===== config.mk =====
export PLATFORM = asap7
export DESIGN_NAME = single_port_ram_wr_ctrl
export DESIGN_NICKNAME = d
export VERILOG_FILES = /design/src/rtl/single_port_ram_wr_ctrl.sv
export SDC_FILE = /design/constraint.sdc
export NUM_CORES = 1
export LEC_CHECK = 0
export BUFFER_PORTS_ARGS = -buffer_cell BUFx2_ASAP7_75t_R
export CAP_MARGIN = 10
export CORE_ASPECT_RATIO = 1.75
export CORE_UTILIZATION = 62
export CORNER = BC
export DETAILED_ROUTE_END_ITERATION = 10
export GPL_TIMING_DRIVEN = 0
export PLACE_DENSITY_LB_ADDON = 0.15
export RECOVER_POWER = 50
export SYNTH_ARGS = -nofsm -noshare
export SYNTH_HDL_FRONTEND = slang
export SYNTH_SLANG_ARGS = --single-unit

===== constraint.sdc =====
# times in ps, capacitances in fF
create_clock -name clk -period 299 [get_ports clk]
set_clock_uncertainty 15 [all_clocks]
set_input_delay 29.9 -clock clk [delete_from_list [all_inputs] [get_ports clk]]
set_output_delay 29.9 -clock clk [all_outputs]
set_load 5 [all_outputs]

===== src/rtl/single_port_ram_wr_ctrl.sv =====
// single_port_ram_wr_ctrl: burst writer into a single-port RAM (din valid/ready in, done/wr_count out) with an idle-time registered read port
module single_port_ram_wr_ctrl #(
  parameter int DATA_W = 16,
  parameter int ADDR_W = 4,
  parameter int NUM_WORDS = 16
) (
  input  logic              clk,
  input  logic              rst,
  input  logic              start_w,
  input  logic [DATA_W-1:0] din,
  input  logic              din_valid,
  output logic              din_ready,
  output logic              busy,
  output logic              done,
  output logic [ADDR_W:0]   wr_count,
  input  logic [ADDR_W-1:0] rd_addr,
  output logic [DATA_W-1:0] rd_data
);
  typedef enum logic [1:0] {IDLE, WRITE, DONE} state_t;
  localparam logic [ADDR_W:0] LAST = (ADDR_W+1)'(NUM_WORDS - 1);
  state_t r_state, w_next;
  logic [ADDR_W-1:0] r_addr;
  logic [ADDR_W:0] r_count;
  logic [DATA_W-1:0] r_rd;
  logic [DATA_W-1:0] r_mem [2**ADDR_W];
  logic w_beat, w_last;
  logic [ADDR_W-1:0] w_ram_addr;
  assign w_beat = r_state == WRITE && din_valid;
  assign w_last = w_beat && r_count == LAST;
  assign w_ram_addr = r_state == WRITE ? r_addr : rd_addr;
  always_comb
    w_next = r_state == IDLE ? (start_w ? WRITE : IDLE) : r_state == WRITE ? (w_last ? DONE : WRITE) : IDLE;
  always_ff @(posedge clk or posedge rst)
    if (rst) begin
      r_state <= IDLE;
      r_addr <= '0;
      r_count <= '0;
      r_rd <= '0;
    end else begin
      r_state <= w_next;
      if (r_state == IDLE && start_w) begin
        r_addr <= '0;
        r_count <= '0;
      end else if (w_beat) begin
        r_addr <= r_addr + 1'b1;
        r_count <= r_count + 1'b1;
      end
      if (r_state == IDLE) r_rd <= r_mem[w_ram_addr];
    end
  always_ff @(posedge clk)
    if (w_beat) r_mem[w_ram_addr] <= din;
  assign din_ready = r_state == WRITE;
  assign busy = r_state != IDLE;
  assign done = r_state == DONE;
  assign wr_count = r_count;
  assign rd_data = r_rd;
endmodule


* Yosys cells after proc, flatten, opt, wreduce, memory -nomap -nowiden
Memory sizes are Yosys's and may differ from the RTL's. A register that Yosys moved wholly into a read port is not among the register bits.
Cells that the tools add are included.
** Word-level totals
- RAM bits :: 256
- Input bits :: 24
- Output and inout bits :: 24
- Flip-flop bits (word level) :: 11
- Word-level logic and storage cells :: 26
- Memories kept :: 1
** Cells by class
- Eq/ne operators :: 3
- Multiplexer cells :: 11
- Add/sub/neg operators :: 2
- Reductions and logical operators :: 6
** Memories
- r_mem :: words 16, bits a word 16, rd ports 1, clocked after memory_dff 1, wr ports 1, RTL line 25 : logic [DATA_W-1:0] r_mem [2**ADDR_W];
** Operator list (count)
- 2-to-1 mux 4 bit :: 3
- 2-to-1 mux 5 bit :: 2
- 2-to-1 mux 2 bit :: 3
- adder 5 x 1 -> 5 bit (second input constant) :: 1
- equality test 5 x 4 -> 1 bit (second input constant) :: 1
- adder 4 x 1 -> 4 bit (second input constant) :: 1
- nonzero test 2 bit :: 2
- logical AND 1 bit :: 3
- 2-to-1 mux 1 bit :: 3
- equality test 2 x 1 -> 1 bit (second input constant) :: 1
- equality test 2 bit (second input constant) :: 1
- zero test 2 bit :: 1

* Depth between registers and ports, before layout
Gate-level depths: netlist of run 1.
- Depth in word-level cells :: 6
- Gate-level depth with buffers :: 9
- Gate-level depth less buffers :: 6

* Least setup slack after synthesis of run 1
OpenSTA, ideal clock, no wires.
- Path type :: flip-flop to flip-flop
- Start point :: reg r_addr[0]
- End point :: reg r_rd[15], in the netlist rd_data[15] (read register of r_mem)
- Required time :: 269.2 ps
- Setup time :: 14.8 ps
- Period minus slack after synthesis :: 230.3 ps
- Cell stages (with the launch flop) :: 9
- Arrival :: 200.5 ps
- Path buffers :: 2
- Setup slack :: 68.7 ps
- Cell sequence :: DFFASRHQNx1 > INVx1 > AND4x1 > BUFx2 > BUFx2 > OA21x2 > OR4x1 > AO22x1 > OA31x2
** Between the ends
- Word-level cells in the longest chain between the ends :: 1
** RTL lines
- from (decl) :: RTL line 22 : logic [ADDR_W-1:0] r_addr;
- from (signal assigned) :: RTL line 45 : r_addr <= r_addr + 1'b1;
- 2-to-1 mux 4 bit :: RTL line 30 : assign w_ram_addr = r_state == WRITE ? r_addr : rd_addr;
- to (decl) :: RTL line 24 : logic [DATA_W-1:0] r_rd;
Every way passes these cells.
A chain may end at the register's enable or synchronous reset.

* Worst setup path after layout of run 1
- Start point :: reg r_state[0]
- End point :: out busy
** Between the ends
- Word-level cells in the longest chain between the ends :: 1
** RTL lines
- from (decl) :: RTL line 21 : state_t r_state, w_next;
- from (signal assigned) :: RTL line 40 : r_state <= w_next;
- nonzero test 2 bit :: RTL line 53 : assign busy = r_state != IDLE;
- to (decl) :: RTL line 13 : output logic busy,
Every way passes these cells.

==> results.ini, run 1 <==
[synthesis]
ys_ff_latch = 283
synth_top_area_share_pct = 36.3
synth.distinct_cells = 29
synthTopCellsByArea = DFFHQNx1, OA21x2, AO21x1
synth_top_area_cell = DFFHQNx1
yosysSeqAreaShare_pct = 41.3
postSynthCellCount = 1691
syn_area_per_cell_um2 = 0.121
netlist_area_um2 = 205
ys_warn_count = 1

[drt]
drt_iter0_drc = 317
wl_um = 5790
vias = 16000
wire_per_inst_um = 2.86
ant_nets = 0
drt_pass1_iterations = 4
drc = 0
vias_per_cell = 7.90

[final_layout]
drive_gt1_share_pct = 34.8
final_cell_mix = OA21x2, INVx1, DFFHQNx1, AO21x1, BUFx2
fill_cells = 1838
final_util_pct = 68.8
antennaDiodeCount = 0
final_nets = 1860
areaGrowthSynthToFinish_pct = 9.08
mostFrequentLayoutCell = OA21x2

[clock_tree]
cts_htree_levels = 1
cts-root-buf = BUFx8
cts_made_buffers = 15
cts_resized = 0
clock_latency_ps = 65
clk_pin_slew_ps = 17
cts.hold.buffers_added = 55
cts_tree = done
cts.sink_count = 283
cts_buffer_depth = 3
post-cts-setup-buffer-count = 0

[placement]
hpwlAfterDp_um = 4180
gp_congestion = 0.634
io_buffers = 47

[power]
leakagePower_nw = 143
total_power_mw = 8.45
irDropWorstVdd_mv = 11.6
powerDensity_mw_per_mm2 = 37700

[sta]
setup_tns_ps = 0
setup_viol = 0
fmax_ghz = 3.52
tightestPinTransition_ps = 204
slew_violations = 0
hold_viol = 0
min_period_over_period_pct = 94.9
min_period_ps = 284
slew_headroom_pct = 36.4
rsz0062_at_grt = no

[critical_path]
slowest_delay_ps = 44
cp_max_fo = 10
critPathArrivalTime_ps = 239
path_common_cell = BUFx2
worstSetupEndpointType = output port
cpMaxStageDelayCell = DFFASRHQNx1
critical_path_required_ps = 254
crit_chain = BUFx2, NAND2x1, BUFx2, BUFx2
startpoint_type = register
crit_type = reg2out

[global_routing]
grt_max_degree = 30
grt_pass1_vias = 14100
grt_pass1_wl_um = 8290
grt.overflow.total = 0
grt_usage_pct = 16.8

[floorplan]
rows = 88
design.die.area_um2 = 411
core_area_um2 = 326
die_x_um = 15.8
io_pins = 48
die-height_um = 26.1
initial_core_util_pct = 63.0

[min_path]
min_path_type = in2reg

[job]
maxCapViolations = 0

[outcome]
outcome = completed

metrics by stage:
stage	area, um^2	worst slack, ps	instances	hold slack [ps]
floorplan	207	68.7	1717	18.5
global placement	215	36.3	1940	28.5
detailed placement	215	34.4	1940	29.5
CTS	225	22.7	2020	0.652
global route	224	11.5	2020	2.07
finish	224	15.2	2020	2.14
synth_stat cells:
cell type    count
AO22x1          27
AO22x2           5
AND4x1           3
AND3x1          76
AND2x4           5
DFFASRHQNx1     27
DFFHQNx1       256
NAND2x1         59
INVx6            1
AO21x1         234
OA31x2          16
OAI21x1          1
OA21x2         319
AO32x1           1
AND3x4           1
BUFx3           36
INVx1          292
OR2x2            2
TIEHIx1          1
BUFx6f          19
XNOR2x2          2
BUFx4f           7
BUFx2           85
AND2x2           9
NOR2x1         129
AND3x2           2
OR4x1           64
OR3x1            4
OA211x2          8
power by group:
group,switching [mW],total (mW),internal (mW)
registers,0.431,3.18,2.75
logic,2.06,4.26,2.20
clock network,0.525,1.00,0.479
total,3.02,8.45,5.43
cells by family after synthesis:
logic type	count (synthesis)	synth area share, %
buffers and inverters	440	12.6
AOI/OAI and AO/OA	611	30.2
DFF	283	41.3
and+or+nand+nor	354	15.8
xor gates and xnor gates	2	0.156
other	1	0.0213
state kept, by name (all words and copies together) (netlist names):
name and flops:
r_addr 4, r_mem 256, wr_count 5, r_state 2, rd_data 16
area by class of cell:
cell class                 instances  area (um^2)  share of cell area [%]
timing repair buffer             102         7.44                    3.32
clock inverter                     5        0.758                   0.338
sequential                       283         84.9                    37.9
buffer                           147         12.5                    5.60
clock buffer                      20         5.03                    2.24
tie                               27         1.18                   0.527
tap                              176         5.13                    2.29
inverter                         293         12.9                    5.75
multi-input combinational        967         94.2                    42.1
worst paths after layout:
| check | start | endpoint | slack (ps) | depth (start not counted) |
|---|---|---|---|---|
| max | r_state[0]$_DFF_PP0_ | busy | 15 | 4 |
| min | din[7] | r_mem[2][7]$_DFFE_PP_ | 2 | 4 |
| max reg2reg | r_state[0]$_DFF_PP0_ | r_mem[3][9]$_DFFE_PP_ | 16 | 9 |
| min reg2reg | wr_count[4]$_DFFE_PP0P_ | r_state[1]$_DFF_PP0_ | 25 | 1 |
| max in group asynchronous | rst | rd_data[10]$_DFFE_PP0P_ | 219 | 3 |
| min in group asynchronous | rst | rd_data[3]$_DFFE_PP0P_ | 12 | 3 |
worst max-delay path, delay by kind of cell (launching register included):
family	cells	cell delay (ps)
flops	1	44
buf+inv	3	89
simple gates	1	28
per-layer routing:
metal / part of all wire [%] / wire length [um] / track usage, % / vias to the layer above
M1: - / - / - / 5787
M2: 29 / 1680 / 33.2 / 8632
M3: 55 / 3170 / 39.4 / 1317
M4: 12 / 698 / 2.90 / 217
M5: 4.2 / 241 / 4.83 / 0
M6: 0 / 0 / 0 / 0
M7: 0 / 0 / 0 / -
Power figures use the tool's default switching activity.
==> run 2, diff against run 1 <==
- ABC_AREA: unset -> 1
- CORE_UTILIZATION: 62 -> 63
==> results.ini, run 2 <==
[final_layout]
areaGrowthSynthToFinish_pct = 8.21
final_nets = 1704  ; -8.4%
drive_gt1_share_pct = 16.2  ; -19 points
largest-register = r_mem
multi_input_area_um2 = 115  ; +22%
mostFrequentLayoutCell = OAI21x1
design_area_um2 = 231  ; +3.3%
fill_cells = 1843  ; +0.27%
final_cell_mix = OAI21x1, AOI21x1, DFFHQNx1, NAND2x1, NOR2x1
largest_reg_flops = 256  ; unchanged
antennaDiodeCount = 0  ; unchanged
seqCellArea_um2 = 84.9  ; unchanged

[synthesis]
synth_top_area_cell = DFFHQNx1
synth.distinct_cells = 27  ; -6.9%
synthTopCellsByCount = OAI21x1, AOI21x1, DFFHQNx1
postSynthCellCount = 1568  ; -7.3%
yosysSeqAreaShare_pct = 39.7  ; -1.6 points
ys_async_sr_fraction_pct = 9.54  ; unchanged
synth-adder-area-share_pct = 0  ; unchanged
ys_warn_count = 1  ; unchanged
synth_comb_area_leader = compound AO/OA/AOI/OAI gates
ys_ff_latch = 283  ; unchanged
synth_compound_area_share_pct = 34.6  ; +4.4 points
netlist_area_um2 = 214  ; +4.1%
syn_area_per_cell_um2 = 0.136  ; +12%
synthTopCellsByArea = DFFHQNx1, OAI21x1, AOI21x1
yosys.area_share.simple_pct = 19.2  ; +3.4 points
synthXorXnorAreaFrac_pct = 0.0750  ; -0.081 points
synth.most_common_cell = OAI21x1
synthFlopType = DFFHQNx1
synth_top_area_share_pct = 34.9  ; -1.4 points

[global_routing]
grt.overflow.total = 0  ; unchanged
grt_usage_pct = 17.0  ; +0.20 points
grt_pass1_wl_um = 8400  ; +1.3%
grt_max_degree = 28  ; -6.7%
grt_pass1_vias = 13500  ; -4.0%

[critical_path]
cp_max_fo = 10  ; unchanged
startpoint_type = register
crit_type = reg2reg
critPathArrivalTime_ps = 331  ; +92 ps
worstSetupEndpointType = register
critPathTopFamily = buffers and inverters
crit_chain = BUFx6f, INVx3, OAI21x1, BUFx2, BUFx2, BUFx3, AOI21x1, OAI21x1, AOI21x1, NOR3x1, AOI21x1
critical_path_required_ps = 335  ; +81 ps
slowest_delay_ps = 43  ; about the same
path_depth = 11  ; +7
path_common_cell = AOI21x1
crit_buf_inv = 5  ; +2
reg2reg_depth = 11  ; +2
cpMaxStageDelayCell = DFFASRHQNx1

[clock_tree]
cts_made_buffers = 15  ; unchanged
cts_tree = done
clock_latency_ps = 64  ; about the same
cts_htree_levels = 1  ; unchanged
clk_pin_slew_ps = 17  ; about the same
cts.sink_count = 283  ; unchanged
cts_buffer_depth = 3  ; unchanged
cts-root-buf = BUFx8

[drt]
ant_nets = 0  ; unchanged
vias_per_cell = 8.01  ; +1.4%
drt_iter0_drc = 287  ; -9.5%
drc = 0  ; unchanged
vias = 14900  ; -6.3%
wl_um = 5850  ; +1.0%
drt_pass1_iterations = 4  ; unchanged
wire_per_inst_um = 3.13  ; +9.4%

[sta]
fmax_ghz = 3.39  ; -3.9%
slew_violations = 0  ; unchanged
slew_headroom_pct = 39.4  ; +3.0 points
setup_tns_ps = 0  ; unchanged
tightestPinTransition_ps = 194  ; -9.60 ps
min_period_over_period_pct = 98.8  ; +3.9 points
rsz0062_at_grt = no
setup_viol = 0  ; unchanged
min_period_ps = 295  ; +11.6 ps
hold_viol = 0  ; unchanged

[placement]
placed_area_um2 = 222  ; +3.4%
gp_congestion = 0.670  ; +5.6%
io_buffers = 31  ; -34%
hpwlAfterDp_um = 4320  ; +3.4%

[floorplan]
die_x_um = 15.9  ; +1.1%
io_pins = 48  ; unchanged
initial_core_util_pct = 64.1  ; +1.1 points
design.die.area_um2 = 420  ; +2.2%
die-height_um = 26.4  ; +1.1%
rows = 89  ; +1.1%
core_area_um2 = 333  ; +2.3%

[min_path]
holdPathStages = 5  ; +1
min_path_type = in2reg

[power]
powerDensity_mw_per_mm2 = 41700  ; +11%
p_clk_share_pct = 11.0  ; -0.9 points
irDropWorstVdd_mv = 11.8  ; +2.2%
leakagePower_nw = 127  ; -11%
p_switching_mw = 4.53  ; +50%
swShare_pct = 46.9  ; +11 points
combPwrFrac_pct = 52.0  ; +1.6 points
seq_power_share_pct = 36.9  ; -0.8 points
intPower_mw = 5.12  ; -5.7%

[outcome]
outcome = completed

[job]
maxCapViolations = 0  ; unchanged

==> run 2: cell families (layout without fill, tap and decap cells) <==
| group | after synthesis | in the layout |
|---|---|---|
| simple gates | 438 | 438 |
| flops | 283 | 283 |
| compound gates | 653 | 653 |
| other cells | 1 | 27 |
| xor+xnor | 1 | 1 |
| buf+inv | 192 | 286 |
==> run 2: through the flow <==
step	std cells	setup WS (ps)	power (mW)	utilization (%)	hold slack (ps)
2_1_floorplan	1594	39.9	7.68	-	20.0
3_3_place_gp	1803	2.37	8.51	66.7	20.7
3_5_place_dp	1803	1.36	8.57	66.7	21.0
4_1_cts	1866	1.99	9.60	69.4	1.45
5_1_grt	1866	0.0362	9.86	69.4	1.02
6_report	1866	3.63	9.65	69.4	2.56
==> run 2: metal layers <==
metal	vias to the layer above	wire length, um	GRT usage (%)
M1	5399	-	-
M2	8366	1680	33.2
M3	1024	3200	38.5
M4	159	605	3.23
M5	0	359	6.84
M6	0	0	0
M7	-	0	0
==> run 2: cell type report <==
class                   instances  share of cell area (%)
plain buffers                 149                    5.17
clock buffers                  22                    2.50
clock inverters                 3                   0.126
inverters                      43                   0.857
multi-input cells            1092                    49.7
flip-flops and latches        283                    36.7
well taps                     178                    2.24
tie cells                      27                   0.510
repair buffers                 69                    2.18
==> run 2: final timing paths <==
kind                                        start                 endpoint  slack, ps
setup / recovery             r_state[1]$_DFF_PP0_  rd_data[10]$_DFFE_PP0P_          4
hold / removal                             din[2]    r_mem[2][2]$_DFFE_PP_          3
setup reg to reg             r_state[1]$_DFF_PP0_  rd_data[10]$_DFFE_PP0P_          4
hold reg to reg            r_mem[10][8]$_DFFE_PP_   r_mem[10][8]$_DFFE_PP_         21
max in group asynchronous                     rst  rd_data[12]$_DFFE_PP0P_        227
min in group asynchronous                     rst  wr_count[4]$_DFFE_PP0P_          4
==> run 2: tightest hold or removal path, delay by kind of cell <==
kind | cells | cell delay [ps]
buffers and inverters | 3 | 46
AO/OA/AOI/OAI | 1 | 6
AND/OR/NAND/NOR | 1 | 13
==> run 2: power by group through the flow <==
stage	Sequential [mW]	Clock, mW	Combinational (mW)
6_report	3.56	1.06	5.02
5_1_grt	3.60	1.09	5.17
4_1_cts	3.56	1.05	4.98
3_5_place_dp	3.61	0	4.96
3_3_place_gp	3.60	0	4.91
2_1_floorplan	3.54	0	4.15
==> run 2: repair_timing <==
action | in CTS | in global routing
hold buffers | 37 | 0
gates resized for setup | 1 | 15
setup buffers | 1 | 0
endpoints found under the setup margin | 8 | 106
endpoints found under the hold margin | 129 | 0
pin swaps | 2 | 4
==> run 3, diff against run 2 <==
- CORE_UTILIZATION: 63 -> 45
==> results.ini, run 3 (synthesized netlist as in run 2, its figures left out) <==
[sta]
setup_tns_ps = 0  ; unchanged
min_period_ps = 296  ; +0.986 ps
tightestPinTransition_ps = 185  ; -8.52 ps
setup_viol = 0  ; unchanged
min_period_over_period_pct = 99.1  ; +0.33 points
rsz0062_at_grt = no
fmax_ghz = 3.37  ; -0.33%
slew_violations = 0  ; unchanged
hold_viol = 0  ; unchanged
slew_headroom_pct = 42.1  ; +2.7 points

[drt]
wl_m2_um = 2040  ; +21%
wl_um = 6530  ; +12%
dr_wl_m4_um = 433  ; -28%
routed-wl-m3_um = 3850  ; +20%
vias = 15100  ; +0.80%
drt_iter0_drc = 188  ; -34%
drt_pass1_iterations = 3  ; -1
dr.max_layer_used = M5
ant_nets = 0  ; unchanged
drc = 0  ; unchanged
wire_per_inst_um = 3.42  ; +9.3%
vias_per_cell = 7.90  ; -1.4%

[clock_tree]
cts.sink_count = 283  ; unchanged
cts-root-buf = BUFx8
clock_latency_ps = 66  ; +2 ps
cts_tree = done
cts_buffer_depth = 3  ; unchanged
clk_pin_slew_ps = 18  ; about the same
cts_htree_levels = 1  ; unchanged
cts_made_buffers = 15  ; unchanged

[floorplan]
rows = 106  ; +19%
die-height_um = 30.8  ; +17%
initial_core_util_pct = 45.5  ; -19 points
die_x_um = 18.5  ; +16%
design.die.area_um2 = 570  ; +36%
io_pins = 48  ; unchanged
core_area_um2 = 470  ; +41%

[power]
powerDensity_mw_per_mm2 = 41700  ; about the same
irDropWorstVdd_mv = 17.4  ; +47%
leakagePower_nw = 128  ; +0.78%

[global_routing]
grt.overflow.total = 0  ; unchanged
grt_usage_pct = 13.6  ; -3.3 points
grt_max_degree = 28  ; unchanged
grt_pass1_vias = 13100  ; -3.1%
grt_pass1_wl_um = 9060  ; +7.8%

[critical_path]
regToRegStartpoint = r_state[1]$_DFF_PP0_
critical_path_required_ps = 335  ; about the same
crit_type = reg2reg
cp_max_fo = 10  ; unchanged
r2r_slack_ps = 3  ; about the same
reg2reg_depth = 11  ; unchanged
critPathArrivalTime_ps = 332  ; about the same
rr_endpoint = r_mem[1][12]$_DFFE_PP_
startpoint_type = register
worstSetupEndpointType = register

[final_layout]
largest-register = r_mem
largest_reg_flops = 256  ; unchanged
final_nets = 1713  ; +0.53%
antennaDiodeCount = 0  ; unchanged
final_cell_mix = OAI21x1, AOI21x1, DFFHQNx1, NAND2x1, NOR2x1
finalNonFillerCells = 1908  ; +2.3%
drive_gt1_share_pct = 16.6  ; +0.40 points
final_util_pct = 49.6  ; -20 points
areaGrowthSynthToFinish_pct = 9.02
mostFrequentLayoutCell = OAI21x1

[outcome]
outcome = completed

[placement]
hpwlAfterDp_um = 4800  ; +11%
io_buffers = 31  ; unchanged
gp_congestion = 0.615  ; -8.1%
dp.cells = 1837  ; +1.9%

[min_path]
holdPathStages = 5  ; unchanged
hold_start = din[1]
min_to = r_mem[2][1]$_DFFE_PP_
min_path_type = in2reg

[job]
maxCapViolations = 0  ; unchanged

==> run 3: cell count changes in the layout (fill, tap and decap cells not counted), moves of 3 or more <==
cell,before,now
INVx3,1,5
BUFx3,41,46
BUFx6f,2,7
BUFx12,3,0
BUFx2,168,164
BUFx4f,8,11
==> run 3: worst max-delay path by stage <==
stage                              end  depth (start not counted)                  from  slack, ps
2_1_floorplan   r_mem[10][3]$_DFFE_PP_                         11  r_state[1]$_DFF_PP0_         40
3_3_place_gp     r_mem[2][9]$_DFFE_PP_                         11  r_state[1]$_DFF_PP0_          2
3_5_place_dp    r_mem[2][10]$_DFFE_PP_                         11  r_state[1]$_DFF_PP0_        0.6
4_1_cts        rd_data[10]$_DFFE_PP0P_                         11  r_state[1]$_DFF_PP0_          4
5_1_grt        rd_data[10]$_DFFE_PP0P_                         10  r_state[0]$_DFF_PP0_        0.2
6_report        r_mem[1][12]$_DFFE_PP_                         11  r_state[1]$_DFF_PP0_          3
==> run 3: through the flow <==
stage / power (mW) / setup slack, ps / hold slack (ps) / area (um^2)
after global routing: 9.96 / 0.225 / 1.61 / 233
after global placement: 8.62 / 1.57 / 20.7 / 223
final: 9.73 / 2.65 / 4.22 / 233
after floorplan: 7.68 / 39.9 / 20.0 / 215
after detailed placement: 8.67 / 0.562 / 21.0 / 223
after CTS: 9.66 / 3.98 / 2.40 / 232
==> run 3: power by group <==
part           internal, mW  switching [mW]  total [mW]  leakage [nW]
clock network         0.499           0.522        1.02          5.46
logic                  1.76            3.38        5.14          80.9
registers              2.84           0.722        3.57          41.9
==> run 3: area by class of cell <==
| class | instances | area, um^2 |
|---|---|---|
| Tie cell | 27 | 1.18 |
| Sequential cell | 283 | 84.9 |
| Tap cell | 212 | 6.18 |
| Clock inverter | 5 | 0.423 |
| Fill cell | 2492 | 237 |
| Clock buffer | 19 | 5.22 |
| Buffer | 149 | 12.3 |
| Multi-Input combinational cell | 1092 | 115 |
| Timing Repair Buffer | 78 | 5.89 |
| Inverter | 43 | 2.01 |
==> run 3: critical path, cell delays in order, from the launching register on <==
cell and delay (ps):
DFFASRHQNx1 43, BUFx6f 19, INVx3 10, OAI21x1 9, BUFx2 25, NAND2x2 14
BUFx3 20, OR4x2 47, NOR2x2 19, BUFx2 34, NAND2x1 12, OAI21x1 7
==> run 3: metal layers <==
metal / vias up / global-route usage (%)
M2: 8783 / 26.4
M5: 0 / 3.24
M6: 0 / 0
M4: 98 / 1.71
M7: - / 0
M1: 5417 / -
M3: 770 / 33.4
==> run 3: what timing repair did <==
item,CTS,global route
endpoints found under the setup margin,6,79
endpoints found under the hold margin,107,0
hold buffers,37,0
gates resized for setup,3,28
setup buffers,1,9
pin swaps,2,5
